===== src/rtl/btn_step_generator.sv =====
// Turns raw left/right buttons into clean one-cycle step pulses: sync, debounce, one pulse per press.
// Press-to-pulse latency SYNC_STAGES+DEBOUNCE_CYCLES+1 cycles; no backpressure; BTN_AUTO_REPEAT_EN adds hold-to-repeat.
module btn_step_generator #(
  parameter int SYNC_STAGES     = 2,
  parameter int DEBOUNCE_CYCLES = 1000000,
  parameter int REPEAT_DELAY    = 50000000,
  parameter int REPEAT_PERIOD   = 23000000
) (
  input  logic clk_100mhz,
  input  logic rst_n,
  input  logic btn_left,
  input  logic btn_right,
  output logic step_left,
  output logic step_right,
  output logic left_held,
  output logic right_held
);

  localparam int MAXA = (DEBOUNCE_CYCLES > REPEAT_DELAY) ? DEBOUNCE_CYCLES : REPEAT_DELAY;
  localparam int MAXP = (MAXA > REPEAT_PERIOD) ? MAXA : REPEAT_PERIOD;
  localparam int CW   = $clog2(MAXP + 1);

`ifdef BTN_AUTO_REPEAT_EN
  typedef enum logic [1:0] {S_IDLE, S_DELAY, S_REPEAT, S_LOCK} state_t;
`else
  typedef enum logic {S_IDLE, S_LOCK} state_t;
`endif

  state_t state_q, state_d;

  // Bit 0 is the left button, bit 1 the right button throughout.
  logic [SYNC_STAGES-1:0] sync_l_q, sync_r_q;
  logic [1:0]             sync_v;
  logic [1:0]             db_q, db_d;
  logic [1:0]             held_q;
  logic [1:0]             rise;
  logic [1:0]             step_q, step_d;
  logic [CW-1:0]          dbc_q [2];
  logic [CW-1:0]          dbc_d [2];

`ifdef BTN_AUTO_REPEAT_EN
  logic          dir_q, dir_d;
  logic [CW-1:0] rcnt_q, rcnt_d;
  logic [CW-1:0] rlim;
`endif

  assign sync_v = {sync_r_q[SYNC_STAGES-1], sync_l_q[SYNC_STAGES-1]};
  // held_q is the debounced level one cycle late, so it doubles as the edge reference.
  assign rise   = db_q & ~held_q;

  always_comb begin
    db_d = db_q;
    for (int i = 0; i < 2; i++) begin
      dbc_d[i] = '0;
      if (sync_v[i] != db_q[i]) begin
        if (dbc_q[i] == CW'(DEBOUNCE_CYCLES - 1)) begin
          db_d[i] = sync_v[i];
        end else begin
          dbc_d[i] = dbc_q[i] + 1'b1;
        end
      end
    end
  end

`ifdef BTN_AUTO_REPEAT_EN
  assign rlim = (state_q == S_DELAY) ? CW'(REPEAT_DELAY - 1) : CW'(REPEAT_PERIOD - 1);
`endif

  always_comb begin
    state_d = state_q;
    step_d  = 2'b00;
`ifdef BTN_AUTO_REPEAT_EN
    dir_d   = dir_q;
    rcnt_d  = rcnt_q;
`endif
    case (state_q)
      S_IDLE: begin
        // A rise while the other button is already down is a conflict, not a step.
        if ((rise[0] && db_q[1]) || (rise[1] && db_q[0])) begin
          state_d = S_LOCK;
        end else if (rise != 2'b00) begin
          step_d = rise;
`ifdef BTN_AUTO_REPEAT_EN
          dir_d   = rise[1];
          rcnt_d  = '0;
          state_d = S_DELAY;
`else
          state_d = S_LOCK;
`endif
        end
      end
`ifdef BTN_AUTO_REPEAT_EN
      S_DELAY, S_REPEAT: begin
        if (!db_q[dir_q]) begin
          state_d = S_IDLE;
          rcnt_d  = '0;
        end else if (rise[~dir_q]) begin
          state_d = S_LOCK;
          rcnt_d  = '0;
        end else if (rcnt_q == rlim) begin
          step_d[dir_q] = 1'b1;
          rcnt_d        = '0;
          state_d       = S_REPEAT;
        end else begin
          rcnt_d = rcnt_q + 1'b1;
        end
      end
`endif
      S_LOCK: begin
        if (db_q == 2'b00) state_d = S_IDLE;
      end
      default: state_d = S_IDLE;
    endcase
  end

  always_ff @(posedge clk_100mhz) begin
    if (!rst_n) begin
      sync_l_q <= '0;
      sync_r_q <= '0;
      db_q     <= '0;
      held_q   <= '0;
      step_q   <= '0;
      dbc_q[0] <= '0;
      dbc_q[1] <= '0;
      state_q  <= S_IDLE;
`ifdef BTN_AUTO_REPEAT_EN
      dir_q    <= 1'b0;
      rcnt_q   <= '0;
`endif
    end else begin
      sync_l_q <= {sync_l_q[SYNC_STAGES-2:0], btn_left};
      sync_r_q <= {sync_r_q[SYNC_STAGES-2:0], btn_right};
      db_q     <= db_d;
      held_q   <= db_q;
      step_q   <= step_d;
      dbc_q[0] <= dbc_d[0];
      dbc_q[1] <= dbc_d[1];
      state_q  <= state_d;
`ifdef BTN_AUTO_REPEAT_EN
      dir_q    <= dir_d;
      rcnt_q   <= rcnt_d;
`endif
    end
  end

  assign step_left  = step_q[0];
  assign step_right = step_q[1];
  assign left_held  = held_q[0];
  assign right_held = held_q[1];

endmodule


===== config.mk =====
export PLATFORM = asap7
export DESIGN_NAME = btn_step_generator
export DESIGN_NICKNAME = d
export VERILOG_FILES = /design/src/rtl/btn_step_generator.sv
export SDC_FILE = /design/constraint.sdc
export NUM_CORES = 1
export LEC_CHECK = 0
export ABC_AREA = 1
export ABC_CLOCK_PERIOD_IN_PS = 160
export BUFFER_PORTS_ARGS = -buffer_cell BUFx4_ASAP7_75t_R
export CORE_MARGIN = 0.5
export CORE_UTILIZATION = 46
export CORNER = BC
export CTS_BUF_LIST = BUFx8_ASAP7_75t_R
export DETAILED_ROUTE_END_ITERATION = 16
export GPL_TIMING_DRIVEN = 0
export PLACE_DENSITY = 0.72
export SYNTH_ARGS = -nofsm -noshare
export SYNTH_HDL_FRONTEND = slang
export SYNTH_SLANG_ARGS = --single-unit

===== constraint.sdc =====
# times in ps, capacitances in fF
create_clock -name clk_100mhz -period 160 [get_ports clk_100mhz]
set_input_delay 32 -clock clk_100mhz [delete_from_list [all_inputs] [get_ports clk_100mhz]]
set_output_delay 32 -clock clk_100mhz [all_outputs]
set_load 5 [all_outputs]

### Word level (Yosys, flattened, before mapping)

Memory sizes are Yosys's and may differ from the RTL's.
Index checks and enable logic that the tools add are counted.

* add/subtract/negate cells: 2
* $mul: 0
* div/mod/pow operators: 0
* order comparisons: 0
* equality and inequality tests: 4
* shift operators: 0
* multiplexer cells: 12
* bitwise gates (word level): 7
* reduce and logical (&&, ||, !) cells: 8

Operators by type and width (number)
* 26-bit two-way mux: 6
* 26-bit by 1-bit adder with 26-bit output, second input constant: 2
* 26-bit by 20-bit equality test with 1-bit output, second input constant: 2
* 1-bit two-way mux: 5
* 2-bit AND reduction: 2
* 4-bit OR reduction: 1
* 1-bit NOT: 3
* 2-bit AND: 1
* 1-bit logical AND: 2
* 2-bit zero test: 1
* 1-bit != test: 2
* 2-bit NOT: 1
* 1-bit OR: 2
* 1-bit case mux with 2 select lines: 1
* 2-bit nonzero test: 1
* 1-bit logical OR: 1

* bits in registers: 11
* latch bits: 0
* bits in writable memories: 52
* ROM bits: 0
* input port bits: 4
* output and inout port bits: 4
* word-level logic and storage cells: 41
* memories kept: 1

Memory list
* dbc_q: words 2, bits a word 26, read ports 2, clocked after memory_dff 0, wr ports 2, line 38 `logic [CW-1:0] dbc_q [2];`

### Logic depth before layout (Yosys ltp)

Gate-level depths: netlist of the first run.

* word-level depth: 6
* depth in mapped cells: 8
* gate-level depth less buffers: 7

### Worst setup path before layout of the first run

No wires, ideal clock.

* path type: reg-to-reg
* start: mem dbc_q[0][26] (netlist bit)
* end: mem dbc_q[0][36] (netlist bit)
* setup time: 15.1 ps
* data arrival time: 161.2 ps
* data required time: 144.9 ps
* setup slack: -16.3 ps
* cell stages (with the launch flop): 8
* path buffers: 0
* period minus slack after synthesis: 176.3 ps
* path through: DFFHQNx1 -> NOR2x2 -> NAND2x2 -> NOR2x2 -> NAND2x2 -> NOR2x2 -> XOR2x2 -> NOR2x2

RTL lines (line)
* start, declared: 38

==> impl_results.md, run 1 <==
* Arrival time worst endpoint at 205 ps
* DR vias/cell at 5.91
* Maximum buffer depth of the clock tree at 2
* Max H-tree Level at 3
* Maximum VDD drop at ~0.010 V
* CP startpoint kind: flop
* Worst slew pin tran at ~44 ps
* Failing checks: negative setup slack
* I/O pin total at 8
* Hold crit path type: input pin to flop
* First-pass GRT wire length at 1510 um
* Crit share post-route at 108%
* Initial DRC count at between 80 and 90
* Largest net degree at the start of global routing at 11
* Ys flop type: DFFHQNx1
* GPL Wtd Cong at just over 0.5
* Die height at 12.1 um
* NumNets Final at 527
* Synth-to-layout area growth at 28.1%
* Setup CP Type: flop to flop
* Count of final setup violators at 49
* Dominant cells by area after synthesis: DFFHQNx1 33%, NOR2x1 12%, NAND2x1 8.7%
* Initial Util at 47.5%
* CP top delay family: simple AND/OR/NAND/NOR gates
* Area leader, netlist: DFFHQNx1
* CTS root buf: BUFx8
* Reg clk slew, reported paths at 11 ps
* Post-Route WL at 938 um
* Vias in the first global route at 3300
* P_leak at 54.0 nW
* 1st-pass router iterations at 2
* Async S/R FF share, synth at 0%
* Mapped Cells at 423
* Area fraction of the dominant cell type after synthesis at 32.7%
* Share of cells above drive strength 1 at 46.9%
* Sequential share of the synthesized area at 32.7%
* Wire per inst at 1.55 um
* Placed cells at a little over 500
* Synth Net Count at roughly 430
* Max-cap violation count at 0
* Critical Path RT at 192 ps
* CTS Buf Count at 9
* Post-synthesis area per instance at 0.133 um^2
* DR DRC count at 0
* Antenna-violating nets left at 0
* Clk sink count at 63
* Rel. slew slack at 86.1%
* Tot GR Track Use at 8.02%
* CP Max Fanout at 3
* Yosys cell types at 32
* Dpl hpwl at 586 um
* Achievable Freq at 5.76 GHz
* Clock Skews at 2.32 ps
* Endpoint type of the worst setup path: flop
* Via count at 3590
* Max incr delay on CP at 40 ps
* Final worst slack at -13.6 ps
* Final setup TNS at -433 ps
* CP bufs+invs at 3
* Outcome: finished with violations
* Power Dens Cells at 16400 nW/um^2
* Post-route insts no fill at between 600 and 700
* Crit path max-delay cell type: DFFHQNx1
* RSZ-0062 raised after global routing: yes
* Input/output buffers at 6
* Cts hold-fix bufs at 0
* Critical Path, Cell by Cell: INVx2 -> NOR2x1 -> NAND2x2 -> NOR3x2 -> NAND3x2 -> NAND2x2 -> BUFx6f -> BUFx6f -> NOR2x1
* Fin. Hold Viols at 0
* Tmin final at 174 ps
* Max-slew violations at 0
* Core area at 118 um^2
* Total gr overflow at 0
* Worst skew pair latency at ~40 ps
* Flop and latch count out of synthesis at 63
* Die X at 12.1 um
* Final Total Pwr at 1.18 mW
* Yosys synthesis warning count at 1
* CTS tree: done
* Mapped Area at 56.2 um^2
* Standard-cell rows at 40
* Ant. Diodes at 0
* Die area at about 150 um^2
routing by layer:
| layer | routed length [um] | track usage, % |
|---|---|---|
| M3 | 485 | 15.4 |
| M2 | 394 | 19.4 |
| M6 | 0 | 0 |
| M7 | 0 | 0 |
| M5 | 18 | 2.83 |
| M4 | 39 | 1.69 |
through the flow:
stage          area (um^2)  worst slack, ps  hold slack (ps)  util (%)
3_3_place_gp          59.2            -26.8             33.1      50.0
6_report              72.0            -13.6             9.95      60.8
4_1_cts               68.3            -13.6             9.19      57.7
3_5_place_dp          59.2            -28.8             33.7      50.0
5_1_grt               72.0            -18.7             8.63      60.8
2_1_floorplan         56.3            -15.6             32.8         -
flip-flops by register name (all words and copies together) (netlist names):
signal    flops
held_q        2
db_q          2
state_q       1
step_q        2
sync_l_q      2
sync_r_q      2
dbc_q        52
synthesized netlist by cell type, types with 2 or more instances:
library cell,number
NOR2x2,32
XOR2x2,17
AND2x2,15
XNOR2x2,6
BUFx12f,4
AND4x2,2
AND4x1,7
INVx1,50
NOR2x1,74
INVx2,2
OA21x2,6
OAI21x1,22
DFFHQNx1,63
BUFx3,2
NAND2x1,56
NAND2x2,9
NOR3x1,7
AOI21x1,20
NAND3x1,10
AND3x1,5
NAND3x2,3
logic make-up (layout without fill, tap and decap cells):
group	Yosys count	after routing	synth area share (%)
XOR/XNOR	24	24	6.87
AND/OR/NAND/NOR	225	226	43.4
flip-flops	63	63	32.7
AO/OA/AOI/OAI	51	51	10.4
buffers and inverters	60	163	6.66
final timing paths:
check	endpoint	startpoint	depth (start not counted)	slack, ps
setup / recovery	dbc_q[0][10]$_SDFF_PP0_	dbc_q[0][15]$_SDFF_PP0_	9	-14
hold / removal	sync_l_q[0]$_SDFF_PN0_	btn_left	2	10
hold reg to reg	sync_r_q[1]$_SDFF_PN0_	sync_r_q[0]$_SDFF_PN0_	1	34
setup reg to reg	dbc_q[0][10]$_SDFF_PP0_	dbc_q[0][15]$_SDFF_PP0_	9	-14
cell usage in the layout, fill, tap and decap left out, types with 6 or more instances in the layout:
cell type	Yosys	layout
AND2x2	15	13
AND4x1	7	7
AOI21x1	20	20
BUFx3	2	65
BUFx4	0	6
BUFx6f	1	18
BUFx8	0	11
DFFHQNx1	63	49
DFFHQNx2	0	14
INVx1	50	47
INVx2	2	7
NAND2x1	56	51
NAND2x2	9	14
NAND3x1	10	6
NAND3x2	3	8
NOR2x1	74	62
NOR2x2	32	44
NOR3x1	7	7
OA21x2	6	6
OAI21x1	22	22
XNOR2x2	6	6
XOR2x2	17	17
where the power goes:
group	total (mW)	leakage (nW)	switching [mW]	internal (mW)
registers	0.599	11.0	0.00171	0.597
logic	0.0341	41.1	0.0172	0.0169
clock network	0.544	1.82	0.227	0.318
total	1.18	54.0	0.246	0.932
what timing repair did:
action	in CTS	in global routing
resized for setup	29	28
setup buffers	55	26
cloned	3	1
setup endpoints to repair	45	49
pin swaps	25	35
cell type report:
class	instances	area (um^2)
sequential	63	18.6
inverter	52	2.36
buffer	8	1.44
clock inverter	4	0.248
multi-input combinational	301	36.1
tap	80	2.33
fill	515	46.4
clock buffer	11	1.92
timing repair buffer	88	8.98
No activity file was read; power rests on OpenSTA's default activity.
==> run 2, diff against run 1 <==
CTS_BUF_LIST = default   (was BUFx8_ASAP7_75t_R)
SETUP_SLACK_MARGIN = 30.0   (was default)
==> run 2 against run 1 <==
The flow still finishes with violations (negative setup slack). Sequential power shrank 0.7%. Critical path depth shrank 3. Routed wire length shrank 1.1%. Via count grew 0.95%. Non-clock buffer count shrank 1. Worst hold slack lost 3.2 ps. Global-route usage grew 0.20 points. Register-to-register slack lost 3 ps. First-iteration DRC count shrank 47%. Clock-buffer cell count grew 1. Clock power shrank 17%. Clock skew grew 1.7 ps. Highest routed layer unchanged.
==> impl_results.md, run 2 (synthesized netlist as in run 1, its figures left out) <==
* Reg clk slew, reported paths at 17 ps (+6 ps)
* Post-Layout Inst Area at 71.4 um^2 (-0.87%)
* FF/Latch Area at 18.6 um^2 (about the same)
* NumNets Final at 526 (-0.19%)
* Fin. Hold Viols at 0 (unchanged)
* Max-slew violations at 0 (unchanged)
* Input/output buffers at 6 (unchanged)
* Total gr overflow at 0 (unchanged)
* Largest Register: dbc_q
* Worst skew pair latency at 48 ps (+8 ps)
* Fillcell total at 556 (+8.0%)
* Area of the multi-input gates at 36.2 um^2 (+0.32%)
* Hold WS at 6.73 ps (-3.23 ps)
* Clk sink count at 63 (unchanged)
* Cell Area, Placed at 59.3 um^2 (+0.17%)
* Max incr delay on CP at 47 ps (+7 ps)
* Maximum buffer depth of the clock tree at 2 (unchanged)
* First-pass GRT wire length at 1560 um (+3.2%)
* Hold crit path type: input pin to flop
* Core area at 118 um^2 (unchanged)
* Antenna-violating nets left at 0 (unchanged)
* Power Dens Cells at 15100 nW/um^2 (-7.6%)
* Outcome: finished with violations
* Rel. slew slack at 85.5% (-0.59 points)
* Worst slew pin tran at 46.3 ps (+1.88 ps)
* Clock Skews at 4.02 ps (+1.70 ps)
* DR DRC count at 0 (unchanged)
* 1st-pass router iterations at 2 (unchanged)
* Die X at 12.1 um (unchanged)
* Max-cap violation count at 0 (unchanged)
* Largest register FFs at 52 (unchanged)
* Crit share post-route at 110% (+2.0 points)
* GPL Wtd Cong at 0.509 (-2.0%)
* Failing checks: negative setup slack
* Die area at 145 um^2 (unchanged)
* Via count at 3624 (+0.95%)
* Final Total Pwr at 1.08 mW (-8.4%)
* Post-Route WL at 928 um (-1.1%)
* Tmin final at 177 ps (+3.14 ps)
* Arrival time worst endpoint at 215 ps (+10 ps)
* Commonest non-fill, non-tap cells in the layout: 69 x BUFx3, 56 x NOR2x1, 51 x NAND2x1, 50 x NOR2x2, 48 x DFFHQNx1
* CP startpoint kind: flop
* Place WS at -28.6 ps (+0.216 ps)
* Standard-cell rows at 40 (unchanged)
* Setup CP Type: flop to flop
* I/O pin total at 8 (unchanged)
* Crit path max-delay cell type: DFFHQNx1
* P_leak at 52.7 nW (-2.3%)
* Initial DRC count at 43 (-47%)
* Max H-tree Level at 3 (unchanged)
* Maximum VDD drop at 0.0130 V (+24%)
* Commonest non-fill, non-tap cell in the layout: BUFx3
* Largest net degree at the start of global routing at 12 (+1)
* Die height at 12.1 um (unchanged)
* Dpl hpwl at 593 um (+1.1%)
* Endpoint type of the worst setup path: flop
* Achievable Freq at 5.66 GHz (-1.8%)
* CTS root buf: BUFx4
* Count of final setup violators at 43 (-12%)
* CTS Buf Count at 9 (unchanged)
* Synth-to-layout area growth at 26.9%
* DR vias/cell at 5.97 (+0.95%)
* CTS tree: done
* CP top delay family: simple AND/OR/NAND/NOR gates
* Most common cell on crit path: NOR2x2
* Initial Util at 47.5% (unchanged)
* CP Max Fanout at 5 (+2)
* Final worst slack at -16.7 ps (-3.14 ps)
* Share of cells above drive strength 1 at 48.8% (+1.9 points)
* Wire per inst at 1.53 um (-1.1%)
* Tot GR Track Use at 8.22% (+0.20 points)
* Ant. Diodes at 0 (unchanged)
* Critical Path, Cell by Cell: NOR2x2 -> NAND2x1 -> NOR2x2 -> NAND3x2 -> XNOR2x2 -> NOR2x2
* RSZ-0062 raised after global routing: yes
* CP bufs+invs at 0 (-3)
* Vias in the first global route at 3551 (+7.6%)
* Critical Path RT at 199 ps (+7 ps)
-- run 2: cell types whose count changed in the layout (fill, tap and decap cells not counted), moves of 2 or more --
cell / delta
BUFx6f: -2
NOR2x1: -6
INVx3: +2
BUFx3: +4
BUFx4: +5
BUFx8: -11
BUFx2: +3
NOR2x2: +6
INVx1: -4
-- run 2: worst paths after layout --
path	startpoint	end	slack [ps]	cells after the start
min	rst_n	state_q$_SDFF_PN0_	7	2
max	dbc_q[0][26]$_SDFF_PP0_	dbc_q[0][41]$_SDFF_PP0_	-17	6
min reg2reg	sync_r_q[0]$_SDFF_PN0_	sync_r_q[1]$_SDFF_PN0_	32	1
max reg2reg	dbc_q[0][26]$_SDFF_PP0_	dbc_q[0][41]$_SDFF_PP0_	-17	6
-- run 2: per-stage QoR --
stage | std cells | util [%] | TNS, ps
6_report | 607 | 60.3 | -390
5_1_grt | 607 | 60.3 | -626
4_1_cts | 592 | 57.9 | -377
3_3_place_gp | 509 | 50.1 | -959
3_5_place_dp | 509 | 50.1 | -1022
2_1_floorplan | 423 | - | -480
-- run 2: area by class of cell --
| class | count | share of cell area, % |
|---|---|---|
| multi-input combinational | 301 | 50.8 |
| inverter | 52 | 3.39 |
| clock buffer | 12 | 1.88 |
| clock inverter | 4 | 0.470 |
| timing repair buffer | 87 | 12.1 |
| tap | 80 | 3.27 |
| buffer | 8 | 2.02 |
| sequential | 63 | 26.0 |
-- run 2: power by group --
| group | leakage (nW) | internal, mW | switching [mW] |
|---|---|---|---|
| clock | 1.29 | 0.214 | 0.237 |
| sequential | 11.1 | 0.593 | 0.00161 |
| combinational | 40.4 | 0.0159 | 0.0168 |
-- run 2: layer usage --
metal | global-route usage [%] | wire length [um]
M7 | 0 | 0
M2 | 17.6 | 365
M6 | 0 | 0
M4 | 2.94 | 47
M3 | 17.6 | 503
M5 | 1.74 | 12
-- run 2: timing repair --
action,4_1_cts,5_1_grt
gates resized for setup,38,26
cloned,2,1
setup buffers,63,14
pin swaps,33,27
endpoints found under the setup margin,60,60
endpoints found under the hold margin,2,0
hold buffers,2,0
==> run 3, diff against run 2 <==
ABC_CLOCK_PERIOD_IN_PS = 220   (was 160)
PLACE_DENSITY = 0.7   (was 0.72)
SETUP_SLACK_MARGIN = default   (was 30.0)
clock period = 220 ps   (was 160 ps; I/O delays follow)
==> run 3 against run 2 <==
The run now ends clean. Maximum frequency decreased by 5.4%. Via count decreased by 16%. Critical path depth increased by 1. Sequential cell count unchanged. Critical endpoint is now dbc_q[0][25]$_SDFF_PP0_. Sequential share of layout area increased by 4.0 points. Setup slack improved by 50 ps. Worst hold slack improved by 6.6 ps. Global-route usage decreased by 1.1 points. Sequential power decreased by 27%. Clock power decreased by 17%. Clock skew decreased by 0.49 ps. Core utilization decreased by 8.7 points.
==> impl_results.md, run 3 (synthesized netlist as in run 1, its figures left out) <==
* Critical Path, Cell by Cell: NOR2x2 -> NAND2x2 -> NOR3x2 -> NAND3x2 -> NAND2x2 -> BUFx12f -> AOI21x1
* NumNets Final at 444 (-16%)
* Core area at 118 um^2 (unchanged)
* Die X at 12.1 um (unchanged)
* Commonest non-fill, non-tap cell in the layout: NOR2x1
* Initial DRC count at 18 (-58%)
* Max-cap violation count at 0 (unchanged)
* Post-CTS Setup Bufs at 0 (-100%)
* Antenna-violating nets left at 0 (unchanged)
* WP depth at 7 (+1)
* GPL Wtd Cong at 0.512 (+0.53%)
* Maximum VDD drop at 0.00622 V (-52%)
* Initial Util at 47.5% (unchanged)
* Max incr delay on CP at 53 ps (+6 ps)
* R2r startpoint: dbc_q[0][16]$_SDFF_PP0_
* Input/output buffers at 6 (unchanged)
* CP Max Fanout at 10 (+5)
* Post-Route WL at 761 um (-18%)
* Vias in the first global route at 3085 (-13%)
* Reg clk slew, reported paths at 16 ps (about the same)
* Tmin final at 187 ps (+10.2 ps)
* Setup CP Type: flop to flop
* M2 Wirelength at 326 um (-11%)
* Wire per inst at 1.45 um (-5.2%)
* Post-Layout Inst Area at 61.1 um^2 (-14%)
* 1st-pass router iterations at 2 (unchanged)
* Most common cell on crit path: NAND2x2
* First-pass GRT wire length at 1330 um (-15%)
* DR vias/cell at 5.83 (-2.4%)
* CTS resizes at 0 (-100%)
* Rel. slew slack at 84.3% (-1.2 points)
* Clock Skews at 3.53 ps (-0.488 ps)
* Power Dens Cells at 13500 nW/um^2 (-11%)
* Hold-critical path depth at 2 (unchanged)
* Arrival time worst endpoint at 224 ps (+8 ps)
* P_leak at 36.9 nW (-30%)
* Final core occ at 51.6% (-8.7 points)
* Crit path max-delay cell type: DFFHQNx1
* R2R Setup Slk at 33 ps (+50 ps)
* Worst skew pair latency at 47 ps (about the same)
* CP bufs+invs at 1 (+1)
* DR DRC count at 0 (unchanged)
* Hold crit path type: input pin to flop
* Largest Register: dbc_q
* Dpl hpwl at 590 um (-0.40%)
* Cell Area, Placed at 59.2 um^2 (-0.27%)
* Max-slew violations at 0 (unchanged)
* Final setup TNS at 0 ps (+390 ps)
* CTS Buf Count at 9 (unchanged)
* Reg2Reg Depth at 7 (+1)
* Endpoint type of the worst setup path: flop
* Commonest non-fill, non-tap cells in the layout: 74 x NOR2x1, 63 x DFFHQNx1, 56 x NAND2x1, 50 x INVx1, 32 x NOR2x2
* Tot GR Track Use at 7.12% (-1.1 points)
* CTS tree: done
* Largest net degree at the start of global routing at 11 (-1)
* Count of final setup violators at 0 (-100%)
* Die height at 12.1 um (unchanged)
* M3 Wirelength at 392 um (-22%)
* Ant. Diodes at 0 (unchanged)
* Maximum buffer depth of the clock tree at 2 (unchanged)
* Clk sink count at 63 (unchanged)
* Worst slew pin tran at 50.2 ps (+3.94 ps)
* RSZ-0062 raised after global routing: no
* Crit path from: dbc_q[0][16]$_SDFF_PP0_
* Cts hold-fix bufs at 0 (-2)
* Synth-to-layout area growth at 8.71%
* CP top delay family: simple AND/OR/NAND/NOR gates
* Standard-cell rows at 40 (unchanged)
* Via count at 3059 (-16%)
* Max H-tree Level at 3 (unchanged)
* Critical Path RT at 257 ps (+58 ps)
* Share of cells above drive strength 1 at 28.5% (-20 points)
* Total gr overflow at 0 (unchanged)
* CP startpoint kind: flop
* R2R Path End: dbc_q[0][25]$_SDFF_PP0_
* Outcome: complete, no violations
* Critical path endpoint: dbc_q[0][25]$_SDFF_PP0_
* Achievable Freq at 5.35 GHz (-5.4%)
* Crit share post-route at 84.9% (-25 points)
* CTS root buf: BUFx4
* M4 wire len at 30 um (-36%)
* Fin. Hold Viols at 0 (unchanged)
* Largest register FFs at 52 (unchanged)
* I/O pin total at 8 (unchanged)
* Die area at 145 um^2 (unchanged)
## run 3: through the flow
stage	std cells	power, mW	setup slack (ps)	hold WS (ps)
after floorplan	423	0.465	43.7	32.8
after detailed placement	509	0.468	29.7	33.4
after global routing	525	0.846	22.5	9.66
after CTS	525	0.832	31.8	12.0
after global placement	509	0.468	30.9	32.9
final	525	0.825	33.1	13.3
## run 3: worst min-delay path by stage
stage | startpoint | endpoint | slack [ps]
finish | btn_left | sync_l_q[0]$_SDFF_PN0_ | 13
global route | btn_left | sync_l_q[0]$_SDFF_PN0_ | 10
global placement | sync_l_q[0]$_SDFF_PN0_ | sync_l_q[1]$_SDFF_PN0_ | 33
CTS | btn_left | sync_l_q[0]$_SDFF_PN0_ | 12
floorplan | sync_l_q[0]$_SDFF_PN0_ | sync_l_q[1]$_SDFF_PN0_ | 33
detailed placement | sync_l_q[0]$_SDFF_PN0_ | sync_l_q[1]$_SDFF_PN0_ | 33
## run 3: final cells by class
| class | instances | area (um^2) |
|---|---|---|
| Inverter | 52 | 2.30 |
| Timing Repair Buffer | 6 | 0.612 |
| Multi-Input combinational cell | 300 | 34.1 |
| Fill cell | 624 | 57.3 |
| Clock buffer | 15 | 1.88 |
| Sequential cell | 63 | 18.4 |
| Tap cell | 80 | 2.33 |
| Clock inverter | 1 | 0.0729 |
| Buffer | 8 | 1.44 |
## run 3: layer usage
metal,track usage (%),part of all wire [%]
M4,3.07,3.9
M2,15.3,43
M7,0,0
M5,1.85,1.6
M3,14.5,52
M6,0,0
## run 3: power by group
part	internal, mW	switching [mW]	leakage [nW]
sequential	0.432	0.00127	10.4
clock	0.213	0.160	1.59
combinational	0.00833	0.0107	24.9
total	0.653	0.172	36.9
